--- src/rtl/btm_pkg.sv ---
// Shared widths and the reference truncated-multiply function for the
// bio-inspired truncated multiplier family.
package btm_pkg;

    localparam int BWOP_DEF    = 10;
    localparam int NAB_MAX_DEF = 4;

    function automatic int btm_nabw(input int nab_max);
        return (nab_max < 1) ? 1 : $clog2(nab_max + 1);
    endfunction

    localparam int NABW = btm_nabw(NAB_MAX_DEF);
    localparam int BWP  = 2 * BWOP_DEF;

    // Drop n LSBs from each operand, multiply exactly, then restore the
    // magnitude with a 2n left shift.
    function automatic logic [63:0] btm_trunc_mul(input logic [31:0] a,
                                                  input logic [31:0] b,
                                                  input int unsigned n);
        logic [63:0] at;
        logic [63:0] bt;
        at = {32'd0, a >> n};
        bt = {32'd0, b >> n};
        return (at * bt) << (2 * n);
    endfunction

endpackage

--- src/rtl/btm_pipe_slice.sv ---
// One pipeline slice: a valid bit plus a data word, both advancing when adv_in is high.
module btm_pipe_slice #(
    parameter int W = 8
) (
    input  logic         clk,
    input  logic         rst,
    input  logic         adv_in,
    input  logic         valid_in,
    input  logic [W-1:0] data_in,
    output logic         valid,
    output logic [W-1:0] data
);

    always_ff @(posedge clk or posedge rst) begin
        if (rst)
            valid <= 1'b0;
        else if (adv_in)
            valid <= valid_in;
    end

    // Data carries no reset; consumers qualify it with valid.
    always_ff @(posedge clk) begin
        if (adv_in)
            data <= data_in;
    end

endmodule

--- src/rtl/btm_trunc_pipe.sv ---
// Pipelined truncated multiplier with per-transaction truncation depth and
// valid/ready handshakes on both sides.
module btm_trunc_pipe
    import btm_pkg::*;
#(
    parameter int BWOP    = BWOP_DEF,
    parameter int NAB_MAX = NAB_MAX_DEF,
    parameter int STAGES  = 2
) (
    input  logic                         clk,
    input  logic                         rst,
    input  logic                         in_valid,
    output logic                         in_ready,
    input  logic [BWOP-1:0]              a,
    input  logic [BWOP-1:0]              b,
    input  logic [btm_nabw(NAB_MAX)-1:0] nab,
    output logic                         out_valid,
    input  logic                         out_ready,
    output logic [BWOP-1:0]              c,
    output logic [2*BWOP-1:0]            c_full,
    output logic                         busy
);

    localparam int NW = btm_nabw(NAB_MAX);
    localparam int PW = 2 * BWOP;
    localparam int DW = PW + NW;

    logic [STAGES:0]   adv;
    logic [STAGES-1:0] v_in;
    logic [STAGES-1:0] vld;
    logic [DW-1:0]     d_in [STAGES];
    logic [DW-1:0]     d_q  [STAGES];

    logic [NW-1:0]   n_in;
    logic [BWOP-1:0] at_in;
    logic [BWOP-1:0] bt_in;
    logic [PW-1:0]   p_out;
    logic [NW-1:0]   n_out;

    always_comb begin
        n_in  = (nab > NW'(NAB_MAX)) ? NW'(NAB_MAX) : nab;
        at_in = a >> n_in;
        bt_in = b >> n_in;
    end

    assign adv[STAGES] = out_ready;

    // Slices beyond the multiply carry {product, n}; the final 2n shift is
    // applied at the output so n never has to be re-derived.
    genvar k;
    generate
        for (k = 0; k < STAGES; k++) begin : g_stage
            if (k == 0) begin : g_head
                assign v_in[0] = in_valid;
                if (STAGES == 1) begin : g_mul
                    assign d_in[0] = {PW'(at_in) * PW'(bt_in), n_in};
                end else begin : g_opnd
                    assign d_in[0] = {at_in, bt_in, n_in};
                end
            end else if (k == 1) begin : g_mul
                logic [BWOP-1:0] at_s;
                logic [BWOP-1:0] bt_s;
                logic [NW-1:0]   n_s;
                assign {at_s, bt_s, n_s} = d_q[0];
                assign v_in[1] = vld[0];
                assign d_in[1] = {PW'(at_s) * PW'(bt_s), n_s};
            end else begin : g_pass
                assign v_in[k] = vld[k-1];
                assign d_in[k] = d_q[k-1];
            end

            assign adv[k] = !vld[k] || adv[k+1];

            btm_pipe_slice #(.W(DW)) u_slice (
                .clk      (clk),
                .rst      (rst),
                .adv_in   (adv[k]),
                .valid_in (v_in[k]),
                .data_in  (d_in[k]),
                .valid    (vld[k]),
                .data     (d_q[k])
            );
        end
    endgenerate

    always_comb begin
        p_out  = d_q[STAGES-1][DW-1:NW];
        n_out  = d_q[STAGES-1][NW-1:0];
        c_full = vld[STAGES-1] ? (p_out << {n_out, 1'b0}) : '0;
    end

    assign c         = c_full[BWOP-1:0];
    assign out_valid = vld[STAGES-1];
    assign in_ready  = adv[0];
    assign busy      = |vld;

endmodule

--- config.mk ---
export PLATFORM = asap7
export DESIGN_NAME = btm_trunc_pipe
export DESIGN_NICKNAME = d
export VERILOG_FILES = /design/src/rtl/btm_pkg.sv /design/src/rtl/btm_pipe_slice.sv /design/src/rtl/btm_trunc_pipe.sv
export SDC_FILE = /design/constraint.sdc
export NUM_CORES = 1
export LEC_CHECK = 0
export BUFFER_PORTS_ARGS = -buffer_cell BUFx2_ASAP7_75t_R
export CORE_ASPECT_RATIO = 0.7
export CORE_MARGIN = 1.5
export CORE_UTILIZATION = 55
export CORNER = TC
export CTS_CLUSTER_SIZE = 40
export DETAILED_ROUTE_END_ITERATION = 12
export GPL_TIMING_DRIVEN = 0
export PLACE_DENSITY_LB_ADDON = 0.08
export SLEW_MARGIN = 20
export SYNTH_ARGS = -nofsm -noshare
export SYNTH_HDL_FRONTEND = slang
export SYNTH_SLANG_ARGS = --single-unit
--- constraint.sdc ---
# times in ps, capacitances in fF
create_clock -name clk -period 2030 [get_ports clk]
set_input_delay 0 -clock clk [delete_from_list [all_inputs] [get_ports clk]]
set_output_delay 0 -clock clk [all_outputs]
set_load 0.5 [all_outputs]
Yosys cells after proc, flatten, opt, wreduce, memory -nomap -nowiden
Index checks and enable logic that the tools add are counted.
{"block": "classes", "multipliers": 1, "n_lt_le_gt_ge": 1, "n_shift": 3, "mux": 2, "reduce_logical": 5}
{"op": "$mul A10 B10 Y20", "count": 1}
{"op": "$mux W20", "count": 1}
{"op": "$shl A20 B4 Y20", "count": 1}
{"op": "$shr A10 B3 Y10", "count": 2}
{"op": "$gt A3 B3 Y1 const B", "count": 1}
{"op": "$mux W3", "count": 1}
{"op": "$logic_not A1 Y1", "count": 2}
{"op": "$logic_or A1 B1 Y1", "count": 2}
{"op": "$reduce_or A2 Y1", "count": 1}
{"block": "totals", "reg_bits": 48, "input_bits": 27, "output_inout_bits": 33, "elab_cells": 16}

Depth between registers and ports, before layout
Gate-level depths: netlist of the first run.
{"block": "logic_depth", "word_depth": 3, "ltp_mapped": 20, "depth_no_buf": 18}

Cells and area by module
From an unflattened synthesis of the first run, not the netlist that was laid out.
{"block": "unflattened", "hier_cells": 909, "area_unflattened_um2": 99.902}
{"mod": "btm_trunc_pipe", "instances": 1, "cells_per_inst": 701, "area_per_inst_um2": 72.229}
{"mod": "btm_pipe_slice", "instances": 2, "cells_per_inst": 104, "area_per_inst_um2": 13.836}

Worst setup path after synthesis of the first run
Ideal clock, no wire load.
{"block": "synth_timing", "path_type": "register -> register", "start": "register g_stage[0].u_slice.data[15]", "end": "register g_stage[1].u_slice.data[17]", "arrival_time_ps": 690.2, "required_time_ps": 2010.0, "path_slack_ps": 1319.8, "stages_incl_launch_ff": 19, "path_buffers": 2, "path_cell_list": "DFFHQNx1 > BUFx2 > BUFx2 > NOR2x1 > FAx1 > INVx1 > FAx1 > XOR2x2 > FAx1 > INVx1 > FAx1 > MAJx2 > AO21x1 > AO221x1 > AO221x1 > OAI21x1 > AO21x1 > XOR2x2 > AO21x1"}
{"block": "synth_via", "elab_chain_len": 1}
{"item": "start: declaration", "line": "btm_pipe_slice.sv:11", "rtl": "output logic [W-1:0] data"}
{"item": "start signal: assignment", "line": "btm_pipe_slice.sv:24", "rtl": "data <= data_in;"}
{"item": "$mul A10 B10 Y20", "line": "btm_trunc_pipe.sv:66", "rtl": "assign d_in[1] = {PW'(at_s) * PW'(bt_s), n_s};"}
{"item": "end signal: assignment", "line": "btm_pipe_slice.sv:24"}
{"item": "end: declaration", "line": "btm_pipe_slice.sv:11"}
No other way between the ends.
A chain may end at the register's enable or synchronous reset.

Final worst setup path of the first run
{"block": "layout_timing", "start": "register g_stage[0].u_slice.data[4]", "end": "register g_stage[1].u_slice.data[21]"}
The elaborated chain is that of the path after synthesis.

==> results by group, run 1 <==
Drt
  • WL M3: 926 microns
  • DR pass1 iterations: 4
  • Via/cell ratio: 6.90
  • DR WL/cell: 1.86 microns
  • WL M4: 168 microns
  • Post-route ant nets: 0
  • WL final: 1910 microns
  • Vias: 7074
  • Post-route DRC: 0
  • M2 Wirelength: 786 microns
  • Initial DRC count: 142

Global route
  • Vias in the first global route: 6560
  • Total GRT Usage: 8.94%
  • First-pass GRT wire length: 3150 microns
  • Largest net degree at the start of global routing: 14
  • Congestion Overflow GR: 0

Synthesis
  • Most frequent cell after synthesis: INVx1
  • Cell taking the most area after synthesis: DFFHQNx1
  • Synthesized area: 94.8 sq um
  • Top FF cell, synth: DFFHQNx1
  • Ys Warns: 1
  • Ranking of synthesized cells by area: DFFHQNx1, FAx1, NOR2x1
  • Post-synthesis register bit count: 48
  • Post-synth top area share: 14.1%
  • Post-synthesis sequential area ratio: 14.9%
  • Ys async rst share: 4.17%
  • Post-synthesis area per instance: 0.112 sq um
  • Synth top cells by count: INVx1, NOR2x1, AO21x1, BUFx2, FAx1
  • Synth cell types: 33
  • Post-Synthesis Cells: 848

Setup path
  • R2R depth: 17
  • Worst reg-to-reg setup slack: 1253 ps
  • Crit path DAT: 824 ps
  • Crit end category: register
  • Crit path kind: reg2reg
  • Startpoint Class: register
  • Slowest CP cell: FAx1
  • CP dominant cell by count: FAx1
  • Critical Path Max Stage Delay: 123 ps
  • Top delay family on crit path: adder cells
  • Critical path peak fanout: 10
  • R2R Path Start: g_stage[0].u_slice.data[4]$_DFFE_PP_
  • Critical-path cell list: BUFx2 -> NOR2x1 -> FAx1 -> INVx1 -> FAx1 -> XOR2x2 -> FAx1 -> INVx1 -> FAx1 -> OR2x2 -> AO21x1 -> AO221x1 -> AO221x1 -> OAI21x1 -> AOI211x1 -> XNOR2x2 -> OA21x2
  • WP data required: 2077 ps
  • R2r endpoint: g_stage[1].u_slice.data[21]$_DFFE_PP_
  • Critical path buffer and inverter count: 3

Floorplan
  • Cell row count: 40
  • IO Pins: 60
  • Core area: 169 sq um
  • Die ar.: 261 sq um
  • Die W: 18.7 microns
  • DIE HEIGHT: 14.0 microns
  • Initial Util: 56.1%

CTS
  • Worst-Skew Late Latency: 58 ps
  • Setup Buffers After CTS: 0
  • Clock edge transition at the registers on the reported setup and hold paths: 25 ps
  • Clock root cell: BUFx4
  • CTS tree: done
  • Clock Tree Buf Depth: 2
  • CTS buffer count: 5
  • # clock sinks: 48
  • H-tree depth: 2
  • PostCTS Resize Cnt: 0

Power
  • Tot Pwr: 269 uW
  • VDD IR max: 1.03 mV
  • Pwr Density: 2580 mW/mm^2
  • LEAKAGE: 86.3 nW

Placed design
  • Final RePlAce weighted congestion: 0.574
  • Detailed placement HPWL: 1620 microns
  • I/O Buffers: 57

Finish
  • Fraction of layout cells with a size suffix above 1: 39.4%
  • Area grow syn2layout: 10.1%
  • Filler instances: 994
  • Layout Nets: 1030
  • N_diodes: 0

Timing
  • Fin Setup TNS: 0 ps
  • Slew margin rel.: 46.5%
  • Slew Limit Fails: 0
  • RSZ-0062 raised after global routing: false
  • Fmax: 1.29 GHz
  • Clock Skew: 4.08 ps
  • Final Setup Violations: 0
  • Final min period: 777 ps
  • Fin. Hold Viols: 0
  • Fin crit share: 38.3%
  • Slew of the pin with the lowest slew margin: 171 ps

Status
  • Status: completed

Job
  • Maxcap violations: 0

Min path
  • Worst Hold Class: in2async
==> worst max-delay path by stage <==
stage / from / to / slack, ps / cells after the start
floorplan: g_stage[0].u_slice.data[15]$_DFFE_PP_ / g_stage[1].u_slice.data[17]$_DFFE_PP_ / 1320 / 18
global placement: g_stage[0].u_slice.data[4]$_DFFE_PP_ / g_stage[1].u_slice.data[21]$_DFFE_PP_ / 1259 / 17
detailed placement: g_stage[0].u_slice.data[4]$_DFFE_PP_ / g_stage[1].u_slice.data[21]$_DFFE_PP_ / 1250 / 17
CTS: g_stage[0].u_slice.data[4]$_DFFE_PP_ / g_stage[1].u_slice.data[21]$_DFFE_PP_ / 1253 / 17
global route: g_stage[0].u_slice.data[4]$_DFFE_PP_ / g_stage[1].u_slice.data[21]$_DFFE_PP_ / 1219 / 17
finish: g_stage[0].u_slice.data[4]$_DFFE_PP_ / g_stage[1].u_slice.data[21]$_DFFE_PP_ / 1253 / 17
==> through the flow <==
stage	setup WS [ps]	instance area, sq um	instances	hold WS [ps]	util [%]
2_1_floorplan	1320	94.8	849	-16.0	-
3_5_place_dp	1250	101	986	1.67	59.9
3_3_place_gp	1259	101	986	1.21	59.9
5_1_grt	1219	104	1025	0.182	61.7
6_report	1253	104	1025	2.24	61.7
4_1_cts	1253	104	1023	0.281	61.6
==> state kept, by name, indices dropped and copies added, names as in the netlist <==
register and flops:
g_stage.u_slice.data 46, g_stage.u_slice.valid 2
==> worst reg2reg max path, stage delays in order (launching register included) <==
cell      delay, ps
DFFHQNx1         70
BUFx2            50
NOR2x1           32
FAx1             47
INVx1            20
FAx1             73
XOR2x2           50
FAx1             40
INVx1            18
FAx1            123
OR2x2            55
AO21x1           27
AO221x1          34
AO221x1          35
OAI21x1          16
AOI211x1         24
XNOR2x2          33
OA21x2           20
==> routing by layer <==
layer,vias up,part of all wire (%),GRT usage (%)
M1,2777,-,-
M2,3900,41,21.9
M3,362,49,18.2
M4,35,8.8,2.15
M5,0,1.4,1.01
M6,0,0,0
M7,-,0,0
==> layout make-up <==
cell class	count	area, sq um	share of cell area [%]
Timing Repair Buffer	88	6.42	6.15
Buffer	62	4.59	4.40
Tie cell	2	0.0875	0.0838
Tap cell	80	2.33	2.24
Inverter	120	5.25	5.03
Clock buffer	8	0.773	0.740
Sequential cell	48	14.2	13.6
Multi-Input combinational cell	617	70.7	67.8
==> cells in the final DEF, fill, tap and decap left out, drive strengths merged <==
master and instances:
XOR2 16, OA21 34, AO32 3, AO22 18, AND2 38, AND3 29
NOR3 1, DFFASRHQN 2, MAJ 16, OAI22 6, NOR2 108, OA211 27
OR4 1, TIEHI 2, OR2 35, OR5 2, AO21 78, DFFHQN 46
AND4 2, AO31 4, XNOR2 46, FA 59, BUF 158, OAI21 7
OR3 13, AO221 7, AO211 2, NAND2 54, AOI211 2, AOI21 9
INV 120
==> cells by family after synthesis <==
logic type      Yosys count  share of synthesized area, %
compound gates          197                          22.9
simple gates            283                          26.3
other cells               1                        0.0461
buf+inv                 182                          10.4
flops                    48                          14.9
fa+ha+maj                75                          14.9
xor+xnor                 62                          10.6
==> what timing repair did <==
action / in CTS / in global routing
setup endpoints to repair: 0 / 0
hold endpoints to repair: 23 / 2
hold buffers: 29 / 2
==> power breakdown <==
part	switching [mW]	leakage [nW]	internal, mW
Combinational	0.104	74.5	0.105
Clock	0.00827	0.870	0.00634
Sequential	0.00508	10.9	0.0399
(Power assumes the default switching activity.)
==> run 2: changes to the inputs <==
==> constraint.sdc (replaced) <==
# times in ps, capacitances in fF
create_clock -name clk -period 640 [get_ports clk]
set_input_delay 0 -clock clk [delete_from_list [all_inputs] [get_ports clk]]
set_output_delay 0 -clock clk [all_outputs]
set_load 0.5 [all_outputs]
==> results by group, run 2 (synthesis gave the netlist of run 1 again) <==
Setup path
  • Critical-path cell list: BUFx6f -> BUFx6f -> OR2x2 -> FAx1 -> FAx1 -> INVx1 -> FAx1 -> INVx1 -> FAx1 -> BUFx3 -> XNOR2x2 -> XOR2x2 -> AO31x2 -> AO31x2 -> AO21x1 -> AO31x2 -> XNOR2x2 -> AO21x1
  • R2R Path Start: g_stage[0].u_slice.data[19]$_SDFFCE_PP0P_
  • Top delay family on crit path: adder cells
  • Critical path launch point: g_stage[0].u_slice.data[19]$_SDFFCE_PP0P_
  • Startpoint Class: register
  • Critical Path Max Stage Delay: 69 ps
  • Slowest CP cell: FAx1
  • Critical path peak fanout: 5
  • Crit end category: register
  • Critical path buffer and inverter count: 5
  • Crit path kind: reg2reg
  • WP data required: 697 ps
  • CP dominant cell by count: FAx1
  • Crit path DAT: 725 ps

Finish
  • Reg with most FFs: g_stage.u_slice.data
  • Final Cell Area: 118 sq um
  • Largest regs: g_stage.u_slice.data: 46 flops, g_stage.u_slice.valid: 2 flops
  • Fraction of layout cells with a size suffix above 1: 47.3%
  • N_diodes: 0
  • Finished Core Util: 69.6%
  • Fin cells: 1139
  • Commonest non-fill, non-tap cell in the layout: BUFx2
  • Area grow syn2layout: 24.1%
  • Filler instances: 889
  • Most frequent cells in the layout: BUFx2, INVx1, BUFx3
  • Layout Nets: 1144
  • Number of flip-flops in the largest register: 46

CTS
  • CTS buffer count: 5
  • Worst-Skew Late Latency: 59 ps
  • # clock sinks: 48
  • Clock edge transition at the registers on the reported setup and hold paths: 27 ps
  • CTS tree: done
  • Clock Tree Buf Depth: 2
  • Clock root cell: BUFx4
  • H-tree depth: 2

Placed design
  • Detailed placement HPWL: 1640 microns
  • Dpl ws: -115 ps
  • DP Cell Count: 986
  • Post-Place Cell Area: 102 sq um
  • Final RePlAce weighted congestion: 0.568
  • I/O Buffers: 57

Timing
  • Slew margin rel.: 56.3%
  • Slew Limit Fails: 0
  • RSZ-0062 raised after global routing: true
  • Final min period: 668 ps
  • Clock Skew: 4.10 ps
  • Slew of the pin with the lowest slew margin: 140 ps
  • Fmax: 1.50 GHz
  • Fin worst setup slack: -28.1 ps
  • Fin. Hold Viols: 0
  • Fin crit share: 104%
  • Fin Setup TNS: -146 ps
  • Final Setup Violations: 9

Min path
  • Worst Hold Class: in2reg
  • Hold path startpoint: b[4]

Global route
  • Largest net degree at the start of global routing: 14
  • Vias in the first global route: 6942
  • First-pass GRT wire length: 3290 microns
  • Congestion Overflow GR: 0
  • Total GRT Usage: 9.35%

Drt
  • Post-route DRC: 0
  • Post-route ant nets: 0
  • Initial DRC count: 160
  • DR WL/cell: 1.87 microns
  • Vias: 7735
  • WL final: 2140 microns
  • Via/cell ratio: 6.79
  • DR pass1 iterations: 4

Power
  • VDD IR max: 5.38 mV
  • Pwr Density: 8840 mW/mm^2
  • LEAKAGE: 107 nW

Floorplan
  • Initial Util: 56.1%
  • DIE HEIGHT: 14.0 microns
  • Core area: 169 sq um
  • Cell row count: 40
  • IO Pins: 60
  • Die W: 18.7 microns
  • Die ar.: 261 sq um

Job
  • Maxcap violations: 0

Status
  • Failing checks: negative setup slack
  • Status: complete, but fails checks
-- run 2: worst paths after layout --
path | end | slack, ps | depth (start not counted)
min in group asynchronous | g_stage[0].u_slice.valid$_DFFE_PP0P_ | 3 | 6
max reg2reg | g_stage[1].u_slice.data[20]$_DFFE_PP_ | -28 | 18
min reg2reg | g_stage[1].u_slice.data[3]$_DFFE_PP_ | 57 | 1
min | g_stage[0].u_slice.data[3]$_DFFE_PP_ | 2 | 4
max | g_stage[1].u_slice.data[20]$_DFFE_PP_ | -28 | 18
max in group asynchronous | g_stage[1].u_slice.valid$_DFFE_PP0P_ | 619 | 6
-- run 2: metrics by stage --
stage / power [mW] / hold slack [ps]
global route: 1.08 / 1.06
finish: 1.04 / 1.75
floorplan: 0.747 / -16.0
detailed placement: 0.817 / 1.80
global placement: 0.810 / 1.24
CTS: 0.954 / 0.630
-- run 2: repair_timing --
item / CTS / global route
gates resized for setup: 30 / 14
hold endpoints to repair: 23 / 0
setup buffers: 62 / 54
pin swaps: 31 / 51
setup endpoints to repair: 11 / 9
hold buffers: 29 / 0
-- run 2: worst register-to-register path, stage by stage, from the launching register on --
cell      delay (ps)
DFFHQNx1          61
BUFx6f            27
BUFx6f            20
OR2x2             26
FAx1              69
FAx1              65
INVx1             24
FAx1              43
INVx1             19
FAx1              59
BUFx3             28
XNOR2x2           39
XOR2x2            40
AO31x2            26
AO31x2            22
AO21x1            20
AO31x2            25
XNOR2x2           34
AO21x1            20
-- run 2: power breakdown --
| part | leakage (nW) | switching (mW) | internal (mW) |
|---|---|---|---|
| registers | 10.9 | 0.0160 | 0.127 |
| logic | 95.5 | 0.378 | 0.472 |
| clock network | 0.870 | 0.0270 | 0.0201 |
-- run 2: area by class of cell --
cell class	count	area (sq um)	share of cell area, %
Multi-Input combinational cell	617	71.5	60.8
Timing Repair Buffer	202	17.1	14.5
Sequential cell	48	14.2	12.1
Buffer	62	6.42	5.45
Inverter	120	5.26	4.47
Tap cell	80	2.33	1.98
Clock buffer	8	0.773	0.657
Tie cell	2	0.0875	0.0743
-- run 2: per-layer routing --
metal	GRT usage [%]	up-vias	wire length, microns
M1	-	3006	-
M2	21.9	4244	806
M3	19.7	454	1080
M4	2.60	31	218
M5	0.811	0	28
M6	0	0	0
M7	0	-	0
